The PDK used here is IHP SG13G2 with a modified .lib file: the timing, capacitance and power values were changed, while the .lef, .gds and wire RC files are unchanged. All results below are for the modified .lib, and differ from what the original PDK gives.

`config.mk`:
```
export PLATFORM = ihp-sg13g2
export DESIGN_NAME = fetch_unit
export DESIGN_NICKNAME = d
export VERILOG_FILES = /design/src/rtl/fetch_unit_pkg.sv /design/src/rtl/fetch_fifo.sv /design/src/rtl/fetch_unit.sv
export SDC_FILE = /design/constraint.sdc
export NUM_CORES = 1
export LEC_CHECK = 0
export BUFFER_PORTS_ARGS = -buffer_cell sg13g2_buf_2
export CORE_MARGIN = 18
export CORE_UTILIZATION = 35
export DETAILED_ROUTE_END_ITERATION = 16
export LIB_FILES = /design/modified/sg13g2_stdcell_typ_1p20V_25C.lib
export PLACE_DENSITY = 0.65
export SLEW_MARGIN = 20
export SYNTH_ARGS = -nofsm -noshare
export SYNTH_HDL_FRONTEND = slang
export SYNTH_SLANG_ARGS = --single-unit
```
`constraint.sdc`:
```
create_clock -name clk -period 4.1 [get_ports clk]
set_input_delay 0.82 -clock clk [delete_from_list [all_inputs] [get_ports clk]]
set_output_delay 0.82 -clock clk [all_outputs]
set_load 0.1 [all_outputs]
```
`src/rtl/fetch_unit_pkg.sv`:
```
// fetch_unit_pkg: constants and types shared by the instruction fetch stage.
//   INSTR_NOP        - word shown to decode when no instruction is buffered
//   DEFAULT_RESET_PC - default fetch PC after reset
//   fetch_entry_t    - one prefetch FIFO entry {instr, pc}
//   align_word()     - clears the byte-offset bits of an address
package fetch_unit_pkg;

  localparam logic [31:0] INSTR_NOP        = 32'h0000_0013;
  localparam logic [31:0] DEFAULT_RESET_PC = 32'h0000_0000;
  localparam logic [31:0] PC_STEP          = 32'd4;

  typedef struct packed {
    logic [31:0] instr;
    logic [31:0] pc;
  } fetch_entry_t;

  function automatic logic [31:0] align_word(input logic [31:0] addr);
    return addr & ~32'h0000_0003;
  endfunction

endpackage

```
`src/rtl/fetch_fifo.sv`:
```
// fetch_fifo: DEPTH-entry synchronous FIFO of {instr, pc} words.
// Ports:
//   clk, rst              clock, asynchronous active-high reset
//   push, push_data       write one entry
//   pop                   drop the head entry
//   flush                 discard everything (wins over push/pop)
//   rd_data               head entry
//   count, empty, full    occupancy
module fetch_fifo
  import fetch_unit_pkg::*;
#(
  parameter int DEPTH = 2,
  localparam int PTR_W = $clog2(DEPTH),
  localparam int CNT_W = $clog2(DEPTH + 1)
) (
  input  logic             clk,
  input  logic             rst,
  input  logic             push,
  input  fetch_entry_t     push_data,
  input  logic             pop,
  input  logic             flush,
  output fetch_entry_t     rd_data,
  output logic [CNT_W-1:0] count,
  output logic             empty,
  output logic             full
);

  localparam logic [CNT_W-1:0] FULL_CNT = DEPTH[CNT_W-1:0];

  logic [PTR_W-1:0] wr_ptr_q, wr_ptr_d;
  logic [PTR_W-1:0] rd_ptr_q, rd_ptr_d;
  logic [CNT_W-1:0] count_q, count_d;
  fetch_entry_t     mem_q [DEPTH];
  fetch_entry_t     mem_d [DEPTH];

  always_comb begin
    mem_d    = mem_q;
    wr_ptr_d = wr_ptr_q;
    rd_ptr_d = rd_ptr_q;
    count_d  = count_q;
    if (flush) begin
      wr_ptr_d = '0;
      rd_ptr_d = '0;
      count_d  = '0;
    end else begin
      if (push) begin
        mem_d[wr_ptr_q] = push_data;
        wr_ptr_d        = wr_ptr_q + PTR_W'(1);
      end
      if (pop) begin
        rd_ptr_d = rd_ptr_q + PTR_W'(1);
      end
      count_d = count_q + CNT_W'(push) - CNT_W'(pop);
    end
  end

  always_ff @(posedge clk or posedge rst) begin
    if (rst) begin
      wr_ptr_q <= '0;
      rd_ptr_q <= '0;
      count_q  <= '0;
    end else begin
      wr_ptr_q <= wr_ptr_d;
      rd_ptr_q <= rd_ptr_d;
      count_q  <= count_d;
    end
  end

  // Payload storage needs no reset: entries are only read while count_q > 0.
  always_ff @(posedge clk) begin
    mem_q <= mem_d;
  end

  assign rd_data = mem_q[rd_ptr_q];
  assign count   = count_q;
  assign empty   = (count_q == '0);
  assign full    = (count_q == FULL_CNT);

endmodule

```
`src/rtl/fetch_unit.sv`:
```
// fetch_unit: instruction fetch stage feeding decode.
// Holds the fetch PC, issues word requests to instruction memory, buffers
// in-order responses with their PCs, and handles redirects by flushing the
// buffer and dropping stale in-flight responses.
// Optional build macro: FETCH_BYPASS_EN - a response arriving while the FIFO
// is empty and decode is ready goes straight to decode in the same cycle.
// Ports:
//   clk, rst                          clock, asynchronous active-high reset
//   imem_req_valid/addr/ready         request channel to instruction memory
//   imem_rsp_valid/data               in-order response channel
//   redirect_valid/pc                 change of control flow
//   instr_valid/instr/instr_pc/ready  handshake to decode
module fetch_unit
  import fetch_unit_pkg::*;
#(
  parameter logic [31:0] RESET_PC = DEFAULT_RESET_PC,
  parameter int          DEPTH    = 2
) (
  input  logic        clk,
  input  logic        rst,
  output logic        imem_req_valid,
  output logic [31:0] imem_req_addr,
  input  logic        imem_req_ready,
  input  logic        imem_rsp_valid,
  input  logic [31:0] imem_rsp_data,
  input  logic        redirect_valid,
  input  logic [31:0] redirect_pc,
  output logic        instr_valid,
  output logic [31:0] instr,
  output logic [31:0] instr_pc,
  input  logic        instr_ready
);

  localparam int CNT_W = $clog2(DEPTH + 1);
  localparam logic [CNT_W:0] CREDITS = DEPTH[CNT_W:0];

  logic [31:0]      fetch_pc_q, fetch_pc_d;
  logic [31:0]      pc_rsp_q, pc_rsp_d;
  logic [CNT_W-1:0] inflight_q, inflight_d;
  logic [CNT_W-1:0] drop_cnt_q, drop_cnt_d;

  logic [CNT_W-1:0] fifo_count;
  logic             fifo_empty, fifo_full;
  logic             fifo_push, fifo_pop, fifo_flush;
  fetch_entry_t     fifo_head, fifo_wdata;

  logic             req_fire, rsp_keep, bypass;
  logic [31:0]      redirect_target;
  logic [CNT_W:0]   credits_used;

  // Request / response control
  always_comb begin
    redirect_target = align_word(redirect_pc);
    // In-flight plus buffered words never exceed DEPTH, so the FIFO cannot overflow.
    credits_used    = {1'b0, inflight_q} + {1'b0, fifo_count};
    imem_req_valid  = !rst && !redirect_valid && (credits_used < CREDITS);
    imem_req_addr   = align_word(fetch_pc_q);
    req_fire        = imem_req_valid && imem_req_ready;
    rsp_keep        = imem_rsp_valid && !redirect_valid && (drop_cnt_q == '0);
`ifdef FETCH_BYPASS_EN
    bypass          = rsp_keep && fifo_empty && instr_ready;
`else
    bypass          = 1'b0;
`endif
    fifo_flush      = redirect_valid;
    // A word visible during a redirect is flushed, not consumed.
    fifo_pop        = !fifo_empty && instr_ready && !redirect_valid;
    fifo_push       = rsp_keep && !bypass && (!fifo_full || fifo_pop);
    fifo_wdata      = '{instr: imem_rsp_data, pc: pc_rsp_q};
  end

  // PC / credit / drop bookkeeping
  always_comb begin
    fetch_pc_d = fetch_pc_q;
    pc_rsp_d   = pc_rsp_q;
    drop_cnt_d = drop_cnt_q;
    inflight_d = inflight_q + CNT_W'(req_fire) - CNT_W'(imem_rsp_valid);
    if (redirect_valid) begin
      fetch_pc_d = redirect_target;
      pc_rsp_d   = redirect_target;
      // Only responses still outstanding after this cycle need dropping.
      drop_cnt_d = inflight_q - CNT_W'(imem_rsp_valid);
    end else begin
      if (req_fire) begin
        fetch_pc_d = fetch_pc_q + PC_STEP;
      end
      if (rsp_keep) begin
        pc_rsp_d = pc_rsp_q + PC_STEP;
      end else if (imem_rsp_valid && (drop_cnt_q != '0)) begin
        drop_cnt_d = drop_cnt_q - CNT_W'(1);
      end
    end
  end

  always_ff @(posedge clk or posedge rst) begin
    if (rst) begin
      fetch_pc_q <= RESET_PC;
      pc_rsp_q   <= RESET_PC;
      inflight_q <= '0;
      drop_cnt_q <= '0;
    end else begin
      fetch_pc_q <= fetch_pc_d;
      pc_rsp_q   <= pc_rsp_d;
      inflight_q <= inflight_d;
      drop_cnt_q <= drop_cnt_d;
    end
  end

  // Decode-side outputs; when empty, instr_pc shows the next expected PC.
  always_comb begin
    instr_valid = !fifo_empty || bypass;
    if (bypass) begin
      instr    = imem_rsp_data;
      instr_pc = pc_rsp_q;
    end else if (!fifo_empty) begin
      instr    = fifo_head.instr;
      instr_pc = fifo_head.pc;
    end else begin
      instr    = INSTR_NOP;
      instr_pc = pc_rsp_q;
    end
  end

  fetch_fifo #(
    .DEPTH(DEPTH)
  ) u_fifo (
    .clk      (clk),
    .rst      (rst),
    .push     (fifo_push),
    .push_data(fifo_wdata),
    .pop      (fifo_pop),
    .flush    (fifo_flush),
    .rd_data  (fifo_head),
    .count    (fifo_count),
    .empty    (fifo_empty),
    .full     (fifo_full)
  );

endmodule

```
`ihp-sg13g2_excerpts/config.mk`:
```
# From ihp-sg13g2/config.mk (excerpt)
# The design's config.mk overrides what is set with ?=.
export DONT_USE_CELLS += \
sg13g2_lgcp_1 \
sg13g2_sighold \
sg13g2_slgcp_1 \
sg13g2_dfrbp_2
export MIN_ROUTING_LAYER    ?= Metal2
export MAX_ROUTING_LAYER    ?= Metal5
```
`ihp-sg13g2_excerpts/tech.lef`:
```
# From ihp-sg13g2/lef/sg13g2_tech.lef (excerpt)
LAYER Metal2
  TYPE ROUTING ;
  DIRECTION VERTICAL ;
  PITCH 0.48 ;
  WIDTH 0.20 ;
END Metal2
LAYER Metal3
  TYPE ROUTING ;
  DIRECTION HORIZONTAL ;
  PITCH 0.42 ;
  WIDTH 0.20 ;
END Metal3
LAYER Metal4
  TYPE ROUTING ;
  DIRECTION VERTICAL ;
  PITCH 0.48 ;
  WIDTH 0.20 ;
END Metal4
LAYER Metal5
  TYPE ROUTING ;
  DIRECTION HORIZONTAL ;
  PITCH 0.42 ;
  WIDTH 0.20 ;
END Metal5
# From ihp-sg13g2/lef/sg13g2_stdcell.lef (excerpt)
SITE CoreSite
  CLASS CORE ;
  SIZE 0.48 BY 3.78 ;
END CoreSite
```
`ihp-sg13g2_excerpts/setRC.tcl`:
```
# From ihp-sg13g2/setRC.tcl (excerpt)
# kohm/um and pF/um, for estimates until the routed wires are extracted.
set_layer_rc -layer Metal2 -resistance 2.53519E-03 -capacitance 1.69121E-04
set_layer_rc -layer Metal3 -resistance 1.54329E-03 -capacitance 1.82832E-04
set_layer_rc -layer Metal4 -resistance 6.31424E-04 -capacitance 1.66454E-04
set_layer_rc -layer Metal5 -resistance 6.84051E-04 -capacitance 8.57431E-05
set_wire_rc -signal -resistance 2.07259E-03 -capacitance 1.73072E-04
set_wire_rc -clock -resistance 2.48603E-03 -capacitance 1.44812E-04
```
`ihp-sg13g2_excerpts/modified/cells.lib`:
```
/* modified .lib: these are not the original PDK's values */
/* Excerpt of the modified library that the flow read. Cells: for some kinds of gate, the type with
   the most total area after synthesis of run 1. It also covers part of the worst setup path after
   synthesis of run 1. Delay tables are given for some arcs of that path, cut to the rows and
   columns near its slews and loads. The other tables are samples, cut to their first index points.
   Other cells, attributes and tables are omitted. */
/* /design/modified/sg13g2_stdcell_typ_1p20V_25C.lib (modified) */
library (sg13g2_stdcell_typ_1p20V_25C) {
  delay_model : table_lookup;
  capacitive_load_unit (1,pf);
  leakage_power_unit : "1pW";
  time_unit : "1ns";
  voltage_unit : "1V";
  nom_voltage : 1.2;
  power_lut_template (POWER_7x7ds1) {
    variable_1 : input_transition_time;
    variable_2 : total_output_net_capacitance;
  }
  lu_table_template (TIMING_DELAY_7x7ds1) {
    variable_1 : input_net_transition;
    variable_2 : total_output_net_capacitance;
  }
  power_lut_template (passive_POWER_7x1ds1) {
    variable_1 : input_transition_time;
  }
  cell (sg13g2_a21oi_1) {
    area : 9.072;
    cell_leakage_power : 65.2519;
    pin (Y) {
      direction : "output";
      function : "!((A1*A2)+B1)";
      max_capacitance : 0.3;
      timing () {
        related_pin : "A1";
        timing_sense : negative_unate;
        timing_type : combinational;
        cell_rise (TIMING_DELAY_7x7ds1) {
          index_1 ("0.0186, 0.0966, 0.174");
          index_2 ("0.001, 0.0234, 0.039");
          values ( \
            "0.0586378, 0.223379, 0.33592", \
            "0.0908097, 0.263952, 0.377024", \
            "0.108421, 0.298065, 0.412575" \
          );
        }
      }
    }
    pin (A1) {
      direction : "input";
      capacitance : 0.00370712;
    }
    pin (A2) {
      direction : "input";
      capacitance : 0.00375087;
    }
    pin (B1) {
      direction : "input";
      capacitance : 0.0035403;
    }
  }
  cell (sg13g2_and4_1) {
    area : 14.5152;
    cell_leakage_power : 115.451;
    pin (X) {
      direction : "output";
      function : "(A*B*C*D)";
      max_capacitance : 0.3;
      timing () {
        related_pin : "A";
        timing_sense : positive_unate;
        timing_type : combinational;
        cell_rise (TIMING_DELAY_7x7ds1) {
          index_1 ("0.0186, 0.0966, 0.174");
          index_2 ("0.001, 0.0234, 0.039");
          values ( \
            "0.150194, 0.259578, 0.319728", \
            "0.189895, 0.300185, 0.360228", \
            "0.222321, 0.333821, 0.394264" \
          );
        }
      }
    }
    pin (A) {
      direction : "input";
      capacitance : 0.00222758;
    }
    pin (B) {
      direction : "input";
      capacitance : 0.00234604;
    }
    pin (C) {
      direction : "input";
      capacitance : 0.00234172;
    }
    pin (D) {
      direction : "input";
      capacitance : 0.0023492;
    }
  }
  cell (sg13g2_buf_1) {
    area : 7.2576;
    pin (X) {
      direction : "output";
      function : "A";
      max_capacitance : 0.3;
      timing () {
        related_pin : "A";
        timing_sense : positive_unate;
        timing_type : combinational;
        cell_rise (TIMING_DELAY_7x7ds1) {
          index_1 ("0.0186, 0.0966");
          index_2 ("0.0234, 0.039, 0.0648");
          values ( \
            "0.1649, 0.227214, 0.330071", \
            "0.213396, 0.275811, 0.378507" \
          );
        }
      }
    }
    pin (A) {
      direction : "input";
      capacitance : 0.00282924;
    }
  }
  cell (sg13g2_buf_8) {
    area : 23.5872;
    cell_leakage_power : 290.93;
    pin (X) {
      direction : "output";
      function : "A";
      max_capacitance : 2.4;
    }
    pin (A) {
      direction : "input";
      capacitance : 0.0107072;
    }
  }
  cell (sg13g2_dfrbpq_1) {
    area : 48.9888;
    cell_leakage_power : 311.415;
    pin (Q) {
      direction : "output";
      function : "IQ";
      max_capacitance : 0.3;
      timing () {
        related_pin : "CLK";
        timing_sense : non_unate;
        timing_type : rising_edge;
        cell_fall (TIMING_DELAY_7x7ds1) {
          index_1 ("0.0186, 0.0966, 0.174");
          index_2 ("0.001, 0.0234");
          values ( \
            "0.169714, 0.23003", \
            "0.211083, 0.271538", \
            "0.238895, 0.299318" \
          );
        }
      }
    }
    pin (CLK) {
      direction : "input";
      capacitance : 0.00326822;
      internal_power () {
        rise_power (passive_POWER_7x1ds1) {
          index_1 ("0.0186, 0.0966, 0.174");
          values ( \
            "0.0193319, 0.0186559, 0.0187021" \
          );
        }
      }
    }
    pin (D) {
      direction : "input";
      capacitance : 0.00167515;
    }
    pin (RESET_B) {
      direction : "input";
      capacitance : 0.00600226;
    }
    ff (IQ,IQN) {
      clear : "RESET_B'";
      clocked_on : "CLK";
      next_state : "D";
    }
  }
  cell (sg13g2_inv_1) {
    area : 5.4432;
    cell_leakage_power : 37.8019;
    pin (Y) {
      direction : "output";
      function : "!(A)";
      max_capacitance : 0.3;
      timing () {
        related_pin : "A";
        timing_sense : negative_unate;
        timing_type : combinational;
        cell_fall (TIMING_DELAY_7x7ds1) {
          index_1 ("0.0966, 0.174, 0.3294");
          index_2 ("0.108, 0.18");
          values ( \
            "0.457329, 0.692243", \
            "0.529802, 0.765184", \
            "0.662629, 0.908055" \
          );
        }
      }
    }
    pin (A) {
      direction : "input";
      capacitance : 0.00389973;
    }
  }
  cell (sg13g2_mux2_1) {
    area : 18.144;
    cell_leakage_power : 108.389;
    pin (X) {
      direction : "output";
      function : "(!S*A0)+(S*A1)";
      max_capacitance : 0.3;
      timing () {
        related_pin : "A0";
        timing_sense : positive_unate;
        timing_type : combinational;
        cell_rise (TIMING_DELAY_7x7ds1) {
          index_1 ("0.0186, 0.0966, 0.174");
          index_2 ("0.001, 0.0234, 0.039");
          values ( \
            "0.0940926, 0.1782, 0.231068", \
            "0.136389, 0.220893, 0.273875", \
            "0.165171, 0.250739, 0.303891" \
          );
        }
      }
      internal_power () {
        related_pin : "S";
        rise_power (POWER_7x7ds1) {
          index_1 ("0.0186, 0.0966, 0.174");
          index_2 ("0.001, 0.0234");
          values ( \
            "0.00998445, 0.0104031", \
            "0.00988397, 0.0102814", \
            "0.00984965, 0.0101692" \
          );
        }
      }
    }
    pin (A0) {
      direction : "input";
      capacitance : 0.00386496;
    }
    pin (A1) {
      direction : "input";
      capacitance : 0.00400961;
    }
    pin (S) {
      direction : "input";
      capacitance : 0.00701993;
    }
  }
  cell (sg13g2_nand2_1) {
    area : 7.2576;
    cell_leakage_power : 61.7467;
    pin (Y) {
      direction : "output";
      function : "!(A*B)";
      max_capacitance : 0.3;
      timing () {
        related_pin : "A";
        timing_sense : negative_unate;
        timing_type : combinational;
        cell_rise (TIMING_DELAY_7x7ds1) {
          index_1 ("0.0186, 0.0966, 0.174");
          index_2 ("0.001, 0.0234");
          values ( \
            "0.0224908, 0.0859917", \
            "0.0432685, 0.128218", \
            "0.0536375, 0.161675" \
          );
        }
      }
      internal_power () {
        related_pin : "B";
        rise_power (POWER_7x7ds1) {
          index_1 ("0.0186, 0.0966, 0.174");
          index_2 ("0.001, 0.0234");
          values ( \
            "0.00324167, 0.00348686", \
            "0.00298816, 0.00326064", \
            "0.00318149, 0.00315815" \
          );
        }
      }
    }
    pin (A) {
      direction : "input";
      capacitance : 0.00268391;
    }
    pin (B) {
      direction : "input";
      capacitance : 0.00276965;
    }
  }
  cell (sg13g2_nor2_1) {
    area : 7.2576;
    pin (Y) {
      direction : "output";
      function : "!(A+B)";
      max_capacitance : 0.3;
      timing () {
        related_pin : "A";
        timing_sense : negative_unate;
        timing_type : combinational;
        cell_rise (TIMING_DELAY_7x7ds1) {
          index_1 ("0.0186, 0.0966");
          index_2 ("0.001, 0.0234, 0.039");
          values ( \
            "0.0444648, 0.183292, 0.278458", \
            "0.0695472, 0.216282, 0.311768" \
          );
        }
      }
    }
    pin (A) {
      direction : "input";
      capacitance : 0.00310149;
    }
    pin (B) {
      direction : "input";
      capacitance : 0.00297744;
    }
  }
  cell (sg13g2_nor2b_1) {
    area : 9.072;
    cell_leakage_power : 70.3393;
    pin (Y) {
      direction : "output";
      function : "!(A+!B_N)";
      max_capacitance : 0.3;
    }
    pin (A) {
      direction : "input";
      capacitance : 0.00298195;
    }
    pin (B_N) {
      direction : "input";
      capacitance : 0.00231125;
    }
  }
  cell (sg13g2_o21ai_1) {
    area : 9.072;
    cell_leakage_power : 103.845;
    pin (Y) {
      direction : "output";
      function : "!((A1+A2)*B1)";
      max_capacitance : 0.3;
      timing () {
        related_pin : "A2";
        timing_sense : negative_unate;
        timing_type : combinational;
        cell_rise (TIMING_DELAY_7x7ds1) {
          index_1 ("0.3294, 0.6408");
          index_2 ("0.0648, 0.108, 0.18");
          values ( \
            "0.9238, 1.34802, 2.05487", \
            "1.12606, 1.56318, 2.27048" \
          );
        }
      }
    }
    pin (A1) {
      direction : "input";
      capacitance : 0.00431558;
    }
    pin (A2) {
      direction : "input";
      capacitance : 0.00427597;
    }
    pin (B1) {
      direction : "input";
      capacitance : 0.00410833;
    }
  }
  cell (sg13g2_or3_1) {
    area : 12.7008;
    cell_leakage_power : 89.0038;
    pin (X) {
      direction : "output";
      function : "(A+B+C)";
      max_capacitance : 0.3;
      timing () {
        related_pin : "A";
        timing_sense : positive_unate;
        timing_type : combinational;
        cell_rise (TIMING_DELAY_7x7ds1) {
          index_1 ("0.0186, 0.0966, 0.174");
          index_2 ("0.001, 0.0234");
          values ( \
            "0.0813411, 0.166568", \
            "0.132857, 0.218581", \
            "0.167881, 0.254981" \
          );
        }
      }
    }
    pin (A) {
      direction : "input";
      capacitance : 0.00282771;
    }
    pin (B) {
      direction : "input";
      capacitance : 0.00275512;
    }
    pin (C) {
      direction : "input";
      capacitance : 0.00261936;
    }
  }
  cell (sg13g2_tiehi) {
    area : 7.2576;
    cell_leakage_power : 48.7755;
    pin (L_HI) {
      direction : "output";
      function : "1";
    }
  }
  cell (sg13g2_xor2_1) {
    area : 14.5152;
    cell_leakage_power : 136.765;
    pin (X) {
      direction : "output";
      function : "(A^B)";
      max_capacitance : 0.3;
      timing () {
        related_pin : "A";
        timing_sense : non_unate;
        timing_type : combinational;
        cell_rise (TIMING_DELAY_7x7ds1) {
          index_1 ("0.0186, 0.0966");
          index_2 ("0.001, 0.0234, 0.039");
          values ( \
            "0.0804549, 0.261214, 0.385015", \
            "0.119655, 0.306561, 0.430765" \
          );
        }
      }
    }
    pin (A) {
      direction : "input";
      capacitance : 0.0053431;
    }
    pin (B) {
      direction : "input";
      capacitance : 0.00477612;
    }
  }
}
```
# results with the modified .lib
# --- After elaboration in Yosys (flattened, before gate mapping) ---
# Index checks and enable logic that the tools add are counted.
totals:
  regBits: 200
  word_cells: 76
  inputBits: 70
op_classes:
  n_reduce_logical: 25
  magnitude_cmp: 4
  n_addsub: 11
  muxes: 20
  n_eq_ne: 2
  n_bitwise: 3
ops:
  columns: ["cell", "n"]
  rows:
  - ["$mux W64", 4]
  - ["$mux W32", 6]
  - ["$bwmux W128", 1]
  - ["$add A32 B3 Y32 const B", 2]
  - ["$demux W64 S1", 1]
  - ["$reduce_bool A2 Y1", 6]
  - ["$logic_and A1 B1 Y1", 10]
  - ["$mux W2", 4]
  - ["$sub A2 B1 Y2", 3]
  - ["$add A2 B1 Y2", 2]
  - ["$ge A2 B2 Y1 const B", 2]
  - ["$logic_not A1 Y1", 4]
  - ["$logic_not A2 Y1", 2]
  - ["$mux W1", 4]
  - ["$not A1 Y2", 2]
  - ["$reduce_and A2 Y1", 2]
  - ["$add A2 B2 Y3", 1]
  - ["$lt A3 B2 Y1 const B", 1]
  - ["$add A1 B1 Y1 const B", 2]
  - ["$eq A2 B2 Y1 const B", 1]
  - ["$lt A2 B1 Y1 const B", 1]
  - ["$ne A2 B2 Y1 const B", 1]
  - ["$sub A2 B1 Y2 const B", 1]
  - ["$logic_or A1 B1 Y1", 1]
  - ["$not A1 Y1", 1]

# --- Depth between registers and ports, before layout ---
# Gate-level depths: netlist of run 1.
depth:
  word_depth: 9
  ltp_mapped: 8

# --- By module ---
# From an unflattened synthesis of run 1, not the netlist that was laid out.
hier_totals:
  hier_cells: 872
  hier_area_um2: 18804.3
modules_own_cells:
  columns: ["module", "n_inst", "area_per_inst_um2", "cells_each"]
  rows:
  - ["fetch_fifo", 1, 10848.3, 365]
  - ["fetch_unit", 1, 7956.0, 507]

# --- Least setup slack after synthesis of run 1 ---
# No wires, ideal clock.
synth_path:
  path_type: "reg-to-output"
  start: "register u_fifo.count_q[1], in the netlist u_fifo.count[1]"
  end: "output port instr_pc[21]"
  stages_incl_launch_ff: 5
  required_ns: 3.280
  setup_slack_ns: 0.835
  t_arrival_ns: 2.445
  path_cell_list: "dfrbpq_1 > nor2_1 > buf_1 > inv_1 > o21ai_1"
synth_via:
  elab_chain_len: 2
synth_lines:
  columns: ["item", "line_no", "text"]
  rows:
  - ["start: declaration", "fetch_fifo.sv:32", "logic [CNT_W-1:0] count_q, count_d;"]
  - ["start signal: assignment", "fetch_fifo.sv:65", "count_q <= count_d;"]
  - ["$logic_not A2 Y1", "fetch_fifo.sv:76", "assign empty = (count_q == '0);"]
  - ["$mux W32", "fetch_unit.sv:115", "end else if (!fifo_empty) begin"]
  - ["end: declaration", "fetch_unit.sv:30", "output logic [31:0] instr_pc,"]
# No other way between the ends.

# --- Final worst setup path of run 1 ---
layout_path:
  start: "register u_fifo.rd_ptr_q"
  end: "output port instr_pc[13]"
layout_via:
  elab_chain_len: 5
layout_lines:
  columns: ["item", "line_no", "text"]
  rows:
  - ["start: declaration", "fetch_fifo.sv:31", "logic [PTR_W-1:0] rd_ptr_q, rd_ptr_d;"]
  - ["start signal: assignment", "fetch_fifo.sv:64", "rd_ptr_q <= rd_ptr_d;"]
  - ["$not A1 Y2 (not written as such)", "fetch_fifo.sv:74", "assign rd_data = mem_q[rd_ptr_q];"]
  - ["$mux W64 (not written as such) (3 in series)", "fetch_fifo.sv:74", null]
  - ["$mux W32", "fetch_unit.sv:115", null]
# No other way between the ends. The select of a mux whose other input is x is not followed.

# --- The excerpt's cells in the synthesized netlist of run 1 ---
synth_cell_usage:
  columns: ["cell", "n", "total_area_um2"]
  rows:
  - ["dfrbpq_1", 192, 9405.8]
  - ["mux2_1", 130, 2358.7]
  - ["nand2_1", 114, 827.4]
  - ["o21ai_1", 81, 734.8]
  - ["a21oi_1", 70, 635.0]
  - ["buf_8", 20, 471.7]
  - ["xor2_1", 28, 406.4]
  - ["buf_1", 47, 341.1]
  - ["nor2b_1", 34, 308.4]
  - ["and4_1", 8, 116.1]
  - ["nor2_1", 16, 116.1]
  - ["inv_1", 19, 103.4]
  - ["or3_1", 4, 50.8]
  - ["tiehi", 1, 7.3]
  - ["types not in the excerpt (24)", 197, 2173.5]
  - ["total", 961, 18056.7]

# --- Slew, load and delay along the worst setup path after synthesis of run 1 ---
# No wires, ideal clock.
synth_path_start:
  path_type: "reg-to-output"
  launch_clk_at_ns: 0.0000
synth_path_arcs:
  columns: ["cell", "arc", "edges", "input_transition_ns", "load_cap_pF", "cell_delay_ns"]
  rows:
  - ["dfrbpq_1", "CLK->Q", "rise->fall", 0.0000, 0.0208, 0.2130]
  - ["nor2_1", "A->Y", "fall->rise", 0.0783, 0.0029, 0.0757]
  - ["buf_1", "A->X", "rise->rise", 0.0584, 0.0271, 0.2044]
  - ["inv_1", "A->Y", "rise->fall", 0.1697, 0.1146, 0.5474]
  - ["o21ai_1", "A2->Y", "fall->rise", 0.5268, 0.1000, 1.4044]
synth_path_end:
  t_arrival_ns: 2.4449
  required_ns: 3.2800
  setup_slack_ns: 0.8351

# results with the modified .lib
==> run_results.csv, run 1 <==
group,metric,value,unit
status,outcome,"complete, but fails checks",
status,failed_checks,"fanout limit",
cells_and_area,nNetsFinal,1378,
timing,hold_violations,0,
placement,placed_area,20100,µm²
route,drc,0,
global_route,grt_pass1_vias,7999,
timing,fmax,289,MHz
route,drt-pass1-iter-count,4,
die,coreArea,50500,µm²
cts,cts_buffers,49,
synth,synth_comb_area_leader,"simple AND/OR/NAND/NOR gates",
cells_and_area,register_area,9410,µm²
die,rows,59,
synth,synth-seq-cells,192,
worst_setup_path,critPathCaptureType,"output port",
die,io_pins,168,
global_route,grt_pass1_wl,53000,µm
worst_setup_path,critical_path.top_delay_family,"buffers and inverters",
timing,setup_viol,0,
cells_and_area,diodes,0,
cts,clk_latency,0.62,ns
worst_setup_path,cp.buffers_inverters,4,
die,die_x,263,µm
synth,synth_area,18100,µm²
cts,tritoncts,"built",
synth,syn_inst,961,
cts,postCtsSetupRepairBufs,0,
worst_setup_path,crit_top_cell,"buf_1",
worst_setup_path,ff2ff_setup_slack,1.74,ns
timing,slew_violations,0,
timing,rsz0062_at_grt,"false",
cells_and_area,multi_input_area,7490,µm²
synth,synthSimpleGateAreaFrac,0.167,
timing,tightest_slew,0.475,ns
power_and_ir_drop,ir_drop,0.0156,V
worst_setup_path,required,3.28,ns
timing,finClkSkew,0.00847,ns
cts,cts-htree-levels,5,
worst_setup_path,critPathMaxFanout,8,
synth,yosysWarnings,1,
die,nWellTaps,0,
worst_setup_path,crit_arrival,2.64,ns
cells_and_area,fillCellCount,3027,
route,vias_per_cell,5.73,
worst_setup_path,cp_cell_sequence,"buf_1 -> buf_1 -> buf_1 -> a21oi_1 -> o21ai_1 -> buf_2",
timing,max_slew_margin,0.811,
power_and_ir_drop,leakagePower,1550,nW
synth,synth_ff_type,"dfrbpq_1",
route,final_antenna_net_count,0,
cells_and_area,areaGrowthSynthToFinish,19.5,%
timing,drv_fanout,1,
worst_setup_path,critPathMaxStageDelay,0.39,ns
worst_setup_path,start_kind,"flop",
worst_setup_path,cp_slowest_cell,"buf_2",
route,wl,34400,µm
die,die_area,69200,µm²
die,die_y,263,µm
route,vias,7481,
cells_and_area,final_cell_mix,"dfrbpq_1 (192), buf_2 (172), mux2_1 (130)",
cts,cts.path.max_buffers,3,
job,drv_cap,0,
timing,period_needed,3.46,ns
cts,cts.hold.buffers_added,0,
placement,globalplace.congestion,0.541,
die,floorplan.initialDensity,0.357,
route,dr.first_iter.drc_count,310,
cts,cts_resized,0,
hold_path,hold_class,"reg2reg",
synth,synth_mux_area_frac,0.133,
route,wl_per_cell,26.3,µm
timing,post-route-period-util,0.844,
worst_setup_path,path_class,"reg2out",
synth,synth_cell_types,38,
synth,yosysSeqAreaShare,0.521,
synth,synth-xor-area-share,0.0297,
cells_and_area,design_area,21600,µm²
cts,cts_root_buf,"buf_8",
cells_and_area,final_layout_size_suffix_gt1_frac,0.178,
placement,io_buffers,161,
timing,setup-tns-final,0,ns
global_route,grt_max_degree,17,
synth,syn_area_per_cell,18.8,µm²
global_route,antenna_found_initial,0,
cts,clkSinkCount,192,
global_route,grt_usage,0.0649,
power_and_ir_drop,powerDensity,468,nW/µm²
placement,hpwl,26800,µm
synth,synth-compound-area-share,0.0855,
cts,clk_pin_slew_worst_paths,0.04,ns
global_route,grt_overflow,0,
power_and_ir_drop,p_total,10.1,mW
cells_and_area,layout_commonest_cell,"dfrbpq_1",
==> metal layers <==
metal   global-route usage  vias up  wire length [µm]
Metal5                   0        -                 0
Metal4            0.000999        0               586
Metal3               0.116       83             17000
Metal2               0.145     3364             16800
Metal1                   -     4034                 -
==> state kept, by name, summed over array words and instances (netlist names) <==
| signal | flops |
|---|---|
| pc_rsp_q | 30 |
| inflight_q | 2 |
| drop_cnt_q | 2 |
| u_fifo.count | 2 |
| u_fifo.rd_ptr_q | 1 |
| u_fifo.mem_q | 124 |
| fetch_pc_q | 30 |
| u_fifo.wr_ptr_q | 1 |
==> final timing paths <==
kind	endpoint	depth (start not counted)	startpoint
min in group asynchronous	fetch_pc_q[23]$_DFFE_PP0P_	2	rst
worst max register to register	u_fifo.mem_q[11]$_DFFE_PP_	7	drop_cnt_q[0]$_DFFE_PP0P_
worst min register to register	u_fifo.mem_q[32]$_DFFE_PP_	1	u_fifo.mem_q[32]$_DFFE_PP_
worst min-delay path	u_fifo.mem_q[32]$_DFFE_PP_	1	u_fifo.mem_q[32]$_DFFE_PP_
worst max-delay path	instr_pc[13]	6	u_fifo.rd_ptr_q$_DFFE_PP0P_
max in group asynchronous	u_fifo.wr_ptr_q$_DFFE_PP0P_	4	rst
==> cell families (layout without fill, tap and decap cells) <==
family	after synthesis	after routing
buf+inv	102	321
flops	192	192
mux	132	132
compound gates	165	165
xor+xnor	37	37
simple gates	331	331
other cells	2	128
==> synthesized netlist by cell type (11+ instances only) <==
| cell type | number | area [µm²] |
|---|---|---|
| a21oi_1 | 70 | 635 |
| o21ai_1 | 81 | 735 |
| dfrbpq_1 | 192 | 9410 |
| nand2_1 | 114 | 827 |
| nand2b_1 | 35 | 318 |
| nor2_1 | 16 | 116 |
| xor2_1 | 28 | 406 |
| nor2b_1 | 34 | 308 |
| and2_1 | 11 | 99.8 |
| buf_8 | 20 | 472 |
| nand4_1 | 34 | 370 |
| inv_1 | 19 | 103 |
| buf_1 | 47 | 341 |
| nand3_1 | 44 | 399 |
| mux2_1 | 130 | 2360 |
==> area by class of cell <==
type / instances / share of cell area
sequential: 192 / 0.436
multi-input combinational: 665 / 0.347
timing repair buffer: 253 / 0.0995
clock buffer: 49 / 0.0697
tie: 128 / 0.0430
inverter: 19 / 0.00479
==> worst reg2reg max path, stage by stage (launching register included) <==
cell and delay (ns):
dfrbpq_1 0.20, nand2b_2 0.18, nor2_2 0.21, nand2_1 0.19, nor3_2 0.37, buf_1 0.39
buf_1 0.41, mux2_1 0.29
==> power breakdown <==
part	internal, mW	switching, mW
Clock	1.27	0.667
Sequential	5.98	0.284
Combinational	0.783	1.12
==> through the flow <==
step / hold WS [ns] / std cells / util / setup WS, ns
after floorplan: 0.347 / 1087 / - / 0.835
after global placement: 0.358 / 1257 / 0.397 / 1.07
after detailed placement: 0.359 / 1257 / 0.397 / 0.982
after CTS: 0.374 / 1306 / 0.427 / 0.567
after global routing: 0.385 / 1306 / 0.427 / 0.393
final: 0.370 / 1306 / 0.427 / 0.640
(Power assumes the default switching activity.)
==> inputs of run 2 (changes only) <==
--- a/config.mk
+++ b/config.mk
@@ -5,12 +5,13 @@
 export SDC_FILE = /design/constraint.sdc
 export NUM_CORES = 1
 export LEC_CHECK = 0
+export ABC_AREA = 1
 export BUFFER_PORTS_ARGS = -buffer_cell sg13g2_buf_2
 export CORE_MARGIN = 18
 export CORE_UTILIZATION = 35
 export DETAILED_ROUTE_END_ITERATION = 16
 export LIB_FILES = /design/modified/sg13g2_stdcell_typ_1p20V_25C.lib
-export PLACE_DENSITY = 0.65
+export PLACE_DENSITY = 0.66
 export SLEW_MARGIN = 20
 export SYNTH_ARGS = -nofsm -noshare
 export SYNTH_HDL_FRONTEND = slang
==> constraint.sdc (replaced) <==
create_clock -name clk -period 3.2 [get_ports clk]
set_input_delay 0.64 -clock clk [delete_from_list [all_inputs] [get_ports clk]]
set_output_delay 0.64 -clock clk [all_outputs]
set_load 0.1 [all_outputs]
# results with the modified .lib
==> run 2 against run 1 <==
The flow still finishes with violations (fanout limit); clock power rose by 28%; flip-flop and latch count did not move; clock-buffer cell count did not move; critical path depth up 1; core utilization grew 2.1 points; via count is 13% higher; total power grew 32%; hold slack lost 0.10 ns; first-iteration DRC count is 30% higher; final area is 0.57% higher; synthesized cell count grew 13%; area after synthesis is 5.1% lower; largest power group unchanged.
==> run_results.csv, run 2 <==
group,metric,value,unit
status,outcome,"complete, but fails checks",
status,failed_checks,"fanout limit",
timing,setup_viol,0,
power_and_ir_drop,clockPowerShare,0.187,
timing,max_slew_margin,0.832,
die,die_area,66200,µm²
global_route,grt_usage,0.0718,
power_and_ir_drop,pwr-share-seq,0.600,
synth,syn_area_per_cell,15.8,µm²
timing,slew_violations,0,
timing,setup-tns-final,0,ns
cts,cts.path.max_buffers,3,
cts,cts-htree-levels,5,
cells_and_area,instances_no_fill,1487,
cts,clk_pin_slew_worst_paths,0.05,ns
route,final_antenna_net_count,0,
die,rows,58,
timing,tightest_slew,0.420,ns
power_and_ir_drop,leakagePower,1430,nW
route,wl_metal2,17300,µm
die,nWellTaps,0,
power_and_ir_drop,powerDensity,613,nW/µm²
route,dr.first_iter.drc_count,403,
global_route,grt_overflow,0,
timing,finClkSkew,0.00662,ns
die,die_y,257,µm
synth,synth_cell_types,30,
global_route,antenna_found_initial,0,
cells_and_area,layout_commonest_cell,"nand2_1",
die,io_pins,168,
timing,fmax,333,MHz
cts,cts_buffers,49,
synth,synth_area_leaders,"dfrbpq_1 (55%), nand2_1 (9.1%), o21ai_1 (6.2%)",
route,wl,36400,µm
synth,yosysSeqAreaShare,0.549,
synth,synth-seq-cells,192,
cells_and_area,final_cell_mix,"nand2_1 (215), dfrbpq_1 (192), buf_2 (157)",
synth,synth_most_common_cell,"nand2_1",
cts,tritoncts,"built",
route,drt-pass1-iter-count,4,
route,vias_per_cell,5.69,
cells_and_area,top_regs,"u_fifo.mem_q (124), fetch_pc_q (30), pc_rsp_q (30)",
worst_setup_path,path_class,"reg2out",
power_and_ir_drop,p_int,10.3,mW
synth,synth_top_area_cell,"dfrbpq_1",
timing,post-route-period-util,0.940,
timing,period_needed,3.01,ns
die,die_x,257,µm
placement,post-place-ws,0.303,ns
power_and_ir_drop,ir_drop,0.0185,V
cells_and_area,largest_reg_flops,124,
route,wl_per_cell,24.5,µm
route,dr_wl_metal4,709,µm
worst_setup_path,critPathMaxFanout,8,
timing,whs,0.266,ns
worst_setup_path,crit_arrival,2.37,ns
route,drc,0,
synth,synth.top_cell.area_share,0.549,
global_route,grt_pass1_wl,56400,µm
power_and_ir_drop,p_sw_frac,0.229,
worst_setup_path,start_kind,"flop",
placement,hpwl,28500,µm
synth,synth_area,17100,µm²
placement,globalplace.congestion,0.542,
cells_and_area,areaGrowthSynthToFinish,26.6,%
cells_and_area,final_layout_size_suffix_gt1_frac,0.171,
synth,synth_ff_type,"dfrbpq_1",
route,vias,8457,
cells_and_area,utilization,0.448,
power_and_ir_drop,combPwrFrac,0.213,
placement,dp_cells,1423,
die,coreArea,48400,µm²
cts,clk_latency,0.62,ns
die,floorplan.initialDensity,0.354,
global_route,grt_pass1_vias,8698,
hold_path,hold_class,"in2reg",
cts,cts_root_buf,"buf_8",
cells_and_area,diodes,0,
cells_and_area,largest-register,"u_fifo.mem_q",
timing,drv_fanout,1,
timing,worst_slack,0.193,ns
cells_and_area,nNetsFinal,1559,
cells_and_area,fillCellCount,2917,
worst_setup_path,required,2.56,ns
global_route,grt_max_degree,17,
placement,io_buffers,161,
synth,yosysWarnings,1,
route,route.metal3.wl,18400,µm
power_and_ir_drop,p_sw,3.04,mW
synth,syn_inst,1087,
job,drv_cap,0,
synth,ys_top_cells_by_count,"nand2_1 (215), dfrbpq_1 (192), o21ai_1 (118)",
timing,hold_violations,0,
cts,clkSinkCount,192,
worst_setup_path,critPathCaptureType,"output port",
==> run 2: cell types whose count changed after synthesis, moves of 37 or more <==
cell     previous run  this run
a21oi_1            70       108
a22oi_1             5        67
inv_1              19       100
mux2_1            130        29
nand2_1           114       215
o21ai_1            81       118
==> run 2: final cells by class <==
cell class              instances  area [µm²]  share of cell area
tie cells                     128         929              0.0428
inverters                     102         564              0.0260
multi-input cells             719        6620               0.305
flip-flops and latches        192        9410               0.433
repair buffers                297        2680               0.124
clock buffers                  49        1500              0.0693
==> run 2: worst paths after layout <==
kind | from | end | slack (ns) | cells past startpoint
setup / recovery | u_fifo.count[0]$_DFF_PP0_ | instr_pc[28] | 0.19 | 7
hold / removal | imem_rsp_data[27] | u_fifo.mem_q[123]$_DFFE_PP_ | 0.27 | 3
setup reg to reg | fetch_pc_q[2]$_DFFE_PP0P_ | fetch_pc_q[31]$_DFFE_PP0P_ | 0.27 | 18
hold reg to reg | u_fifo.wr_ptr_q$_DFFE_PP0P_ | u_fifo.wr_ptr_q$_DFFE_PP0P_ | 0.33 | 2
max in group asynchronous | rst | pc_rsp_q[21]$_DFFE_PP0P_ | 1.11 | 6
min in group asynchronous | rst | inflight_q[0]$_DFF_PP0_ | 0.33 | 2
==> run 2: power groups by stage <==
| stage | clock network [mW] | logic, mW | registers (mW) |
|---|---|---|---|
| global placement | 0 | 2.72 | 8.04 |
| global route | 2.62 | 3.04 | 8.05 |
| floorplan | 0 | 2.00 | 8.16 |
| detailed placement | 0 | 2.76 | 8.07 |
| CTS | 2.51 | 2.81 | 7.99 |
| finish | 2.48 | 2.83 | 7.99 |
==> run 2: what timing repair did <==
item,4_1_cts,5_1_grt
hold buffers,0,0
setup endpoints to repair,10,59
endpoints found under the hold margin,0,0
gates resized for setup,15,29
cloned,0,0
pin swaps,0,8
setup buffers,0,15
==> run 2: worst max-delay path: stages, from the launching register on <==
cell	delay, ns
dfrbpq_1	0.26
nor2_1	0.20
buf_2	0.26
buf_2	0.23
buf_1	0.27
a21oi_1	0.09
a22oi_1	0.15
buf_4	0.30
==> run 2: kinds of logic after synthesis <==
logic type      after synthesis  share of synthesized area
xor+xnor                     13                     0.0110
flops                       192                      0.549
mux                          29                     0.0307
simple gates                381                      0.180
compound gates              296                      0.164
other cells                   2                   0.000847
buf+inv                     174                     0.0645
==> run 2: through the flow <==
step,instance area (µm²),total power [mW]
2_1_floorplan,18100,10.2
3_3_place_gp,19900,10.8
3_5_place_dp,19900,10.8
4_1_cts,21500,13.3
5_1_grt,21700,13.7
6_report,21700,13.3
==> run 2: metal layers <==
layer | vias to the layer above | share of wire | track usage
Metal1 | 4484 | - | -
Metal2 | 3831 | 0.47 | 0.158
Metal3 | 142 | 0.51 | 0.132
Metal4 | 0 | 0.019 | 0
Metal5 | - | 0 | 0
==> inputs of run 3 (changes only) <==
--- a/config.mk
+++ b/config.mk
@@ -9,6 +9,7 @@
 export BUFFER_PORTS_ARGS = -buffer_cell sg13g2_buf_2
 export CORE_MARGIN = 18
 export CORE_UTILIZATION = 35
+export CTS_BUF_LIST = sg13g2_buf_16
 export DETAILED_ROUTE_END_ITERATION = 16
 export LIB_FILES = /design/modified/sg13g2_stdcell_typ_1p20V_25C.lib
 export PLACE_DENSITY = 0.66
# results with the modified .lib
==> run 3 against run 2 <==
The run still ends with fanout limit unresolved; combinational power shrank 2%; critical endpoint is now instr_pc[13]; critical path type unchanged; final cell count shrank 0.34%; largest cell class unchanged; critical path depth is the same; sequential share of layout area shrank 1.0 points; non-clock buffer count shrank 5; register-to-register slack lost 0.03 ns.
==> run_results.csv, run 3 (synthesis results as in run 2) <==
group,metric,value,unit
status,outcome,"complete, but fails checks",
status,failed_checks,"fanout limit",
die,io_pins,168,
placement,io_buffers,161,
route,highest-signal-layer,"Metal4",
die,floorplan.initialDensity,0.354,
hold_path,hold_path_end,"u_fifo.wr_ptr_q$_DFFE_PP0P_",
timing,finClkSkew,0.00631,ns
cells_and_area,final_layout_size_suffix_gt1_frac,0.165,
timing,slew_violations,0,
global_route,grt_usage,0.0725,
cells_and_area,largest_reg_flops,124,
hold_path,hold_start,"u_fifo.wr_ptr_q$_DFFE_PP0P_",
route,route.metal3.wl,18500,µm
power_and_ir_drop,ir_drop,0.0152,V
die,nWellTaps,0,
cts,clkSinkCount,192,
cells_and_area,diodes,0,
worst_setup_path,start_kind,"flop",
global_route,grt_pass1_wl,57000,µm
die,coreArea,48400,µm²
worst_setup_path,required,2.56,ns
cts,cts_root_buf,"buf_16",
timing,fmax,332,MHz
global_route,grt_max_degree,17,
timing,post-route-period-util,0.942,
power_and_ir_drop,leakagePower,1410,nW
global_route,antenna_found_initial,0,
global_route,grt_overflow,0,
cts,clk_pin_slew_worst_paths,0.03,ns
worst_setup_path,reg2reg_to,"fetch_pc_q[31]$_DFFE_PP0P_",
route,dr_wl_metal4,534,µm
route,drc,0,
timing,setup_viol,0,
hold_path,whs_path_depth,2,
timing,drv_fanout,1,
worst_setup_path,critPathMaxFanout,7,
worst_setup_path,ff2ff_setup_slack,0.24,ns
cells_and_area,layout_commonest_cell,"nand2_1",
timing,rsz0062_at_grt,"true",
route,dr.first_iter.drc_count,354,
placement,hpwl,28500,µm
route,drt-pass1-iter-count,4,
placement,post-place-ws,0.303,ns
cells_and_area,largest-register,"u_fifo.mem_q",
worst_setup_path,ff2ff_path_depth,18,
route,wl_metal2,17500,µm
route,wl_per_cell,24.6,µm
timing,tightest_slew,0.416,ns
cts,clk_latency,0.47,ns
cts,cts.path.max_buffers,3,
route,vias_per_cell,5.71,
placement,globalplace.congestion,0.542,
job,drv_cap,0,
timing,hold_violations,0,
route,vias,8463,
die,die_x,257,µm
worst_setup_path,crit_arrival,2.38,ns
cells_and_area,areaGrowthSynthToFinish,29.6,%
cells_and_area,nNetsFinal,1554,
worst_setup_path,reg2reg_from,"fetch_pc_q[2]$_DFFE_PP0P_",
die,die_area,66200,µm²
power_and_ir_drop,powerDensity,638,nW/µm²
cts,cts_buffers,49,
die,die_y,257,µm
timing,period_needed,3.02,ns
route,final_antenna_net_count,0,
global_route,grt_pass1_vias,8735,
cts,cts.hold.buffers_added,0,
cts,cts-htree-levels,5,
timing,max_slew_margin,0.834,
hold_path,hold_class,"reg2reg",
power_and_ir_drop,p_total,14.2,mW
cells_and_area,final_cell_mix,"nand2_1 (215), dfrbpq_1 (192), buf_2 (168)",
cts,tritoncts,"built",
worst_setup_path,critPathCaptureType,"output port",
timing,worst_slack,0.185,ns
cells_and_area,top_regs,"u_fifo.mem_q (124), fetch_pc_q (30), pc_rsp_q (30)",
route,wl,36500,µm
cells_and_area,utilization,0.459,
die,rows,58,
worst_setup_path,path_class,"reg2out",
[run 3: changes by cell type in the layout (fill, tap and decap cells not counted), sizes merged]
cell  previous run  this run
buf            346       341
[run 3: worst max-delay path by stage]
| stage | from | end |
|---|---|---|
| 2_1_floorplan | rst | fetch_pc_q[15]$_DFFE_PP0P_ |
| 3_3_place_gp | fetch_pc_q[2]$_DFFE_PP0P_ | fetch_pc_q[31]$_DFFE_PP0P_ |
| 3_5_place_dp | fetch_pc_q[2]$_DFFE_PP0P_ | fetch_pc_q[31]$_DFFE_PP0P_ |
| 4_1_cts | u_fifo.count[0]$_DFF_PP0_ | instr[21] |
| 5_1_grt | pc_rsp_q[2]$_DFFE_PP0P_ | pc_rsp_q[30]$_DFFE_PP0P_ |
| 6_report | u_fifo.count[0]$_DFF_PP0_ | instr_pc[13] |
[run 3: power by group]
group,internal (mW),switching (mW)
clock,2.40,1.01
sequential,7.69,0.312
combinational,0.895,1.87
total,11.0,3.20
[run 3: worst max-delay path, stage by stage, from the launching register on]
cell	delay, ns
dfrbpq_1	0.25
nor2_1	0.19
buf_1	0.27
buf_1	0.27
buf_2	0.26
a21oi_1	0.09
a22oi_1	0.19
buf_2	0.38
[run 3: stage by stage]
step,setup TNS [ns],cells,area (µm²),hold WS (ns)
floorplan,0,1213,18100,0.301
detailed placement,0,1423,19900,0.318
global route,-0.117,1482,22200,0.349
CTS,0,1472,22100,0.329
global placement,0,1422,19900,0.314
finish,0,1482,22200,0.330
[run 3: repair_timing]
item	CTS	global route
setup endpoints to repair	0	25
setup buffers	0	10
resized for setup	0	9
[run 3: area by class of cell]
cell class / instances / area [µm²]
fill: 2862 / 26200
sequential: 192 / 9410
multi-input combinational: 719 / 6620
timing repair buffer: 292 / 2480
clock buffer: 49 / 2220
tie: 128 / 929
inverter: 102 / 564
[run 3: routing by layer]
layer / GRT usage / vias up
Metal1: - / 4490
Metal3: 0.132 / 112
Metal2: 0.161 / 3861
Metal4: 0 / 0
Metal5: 0 / -
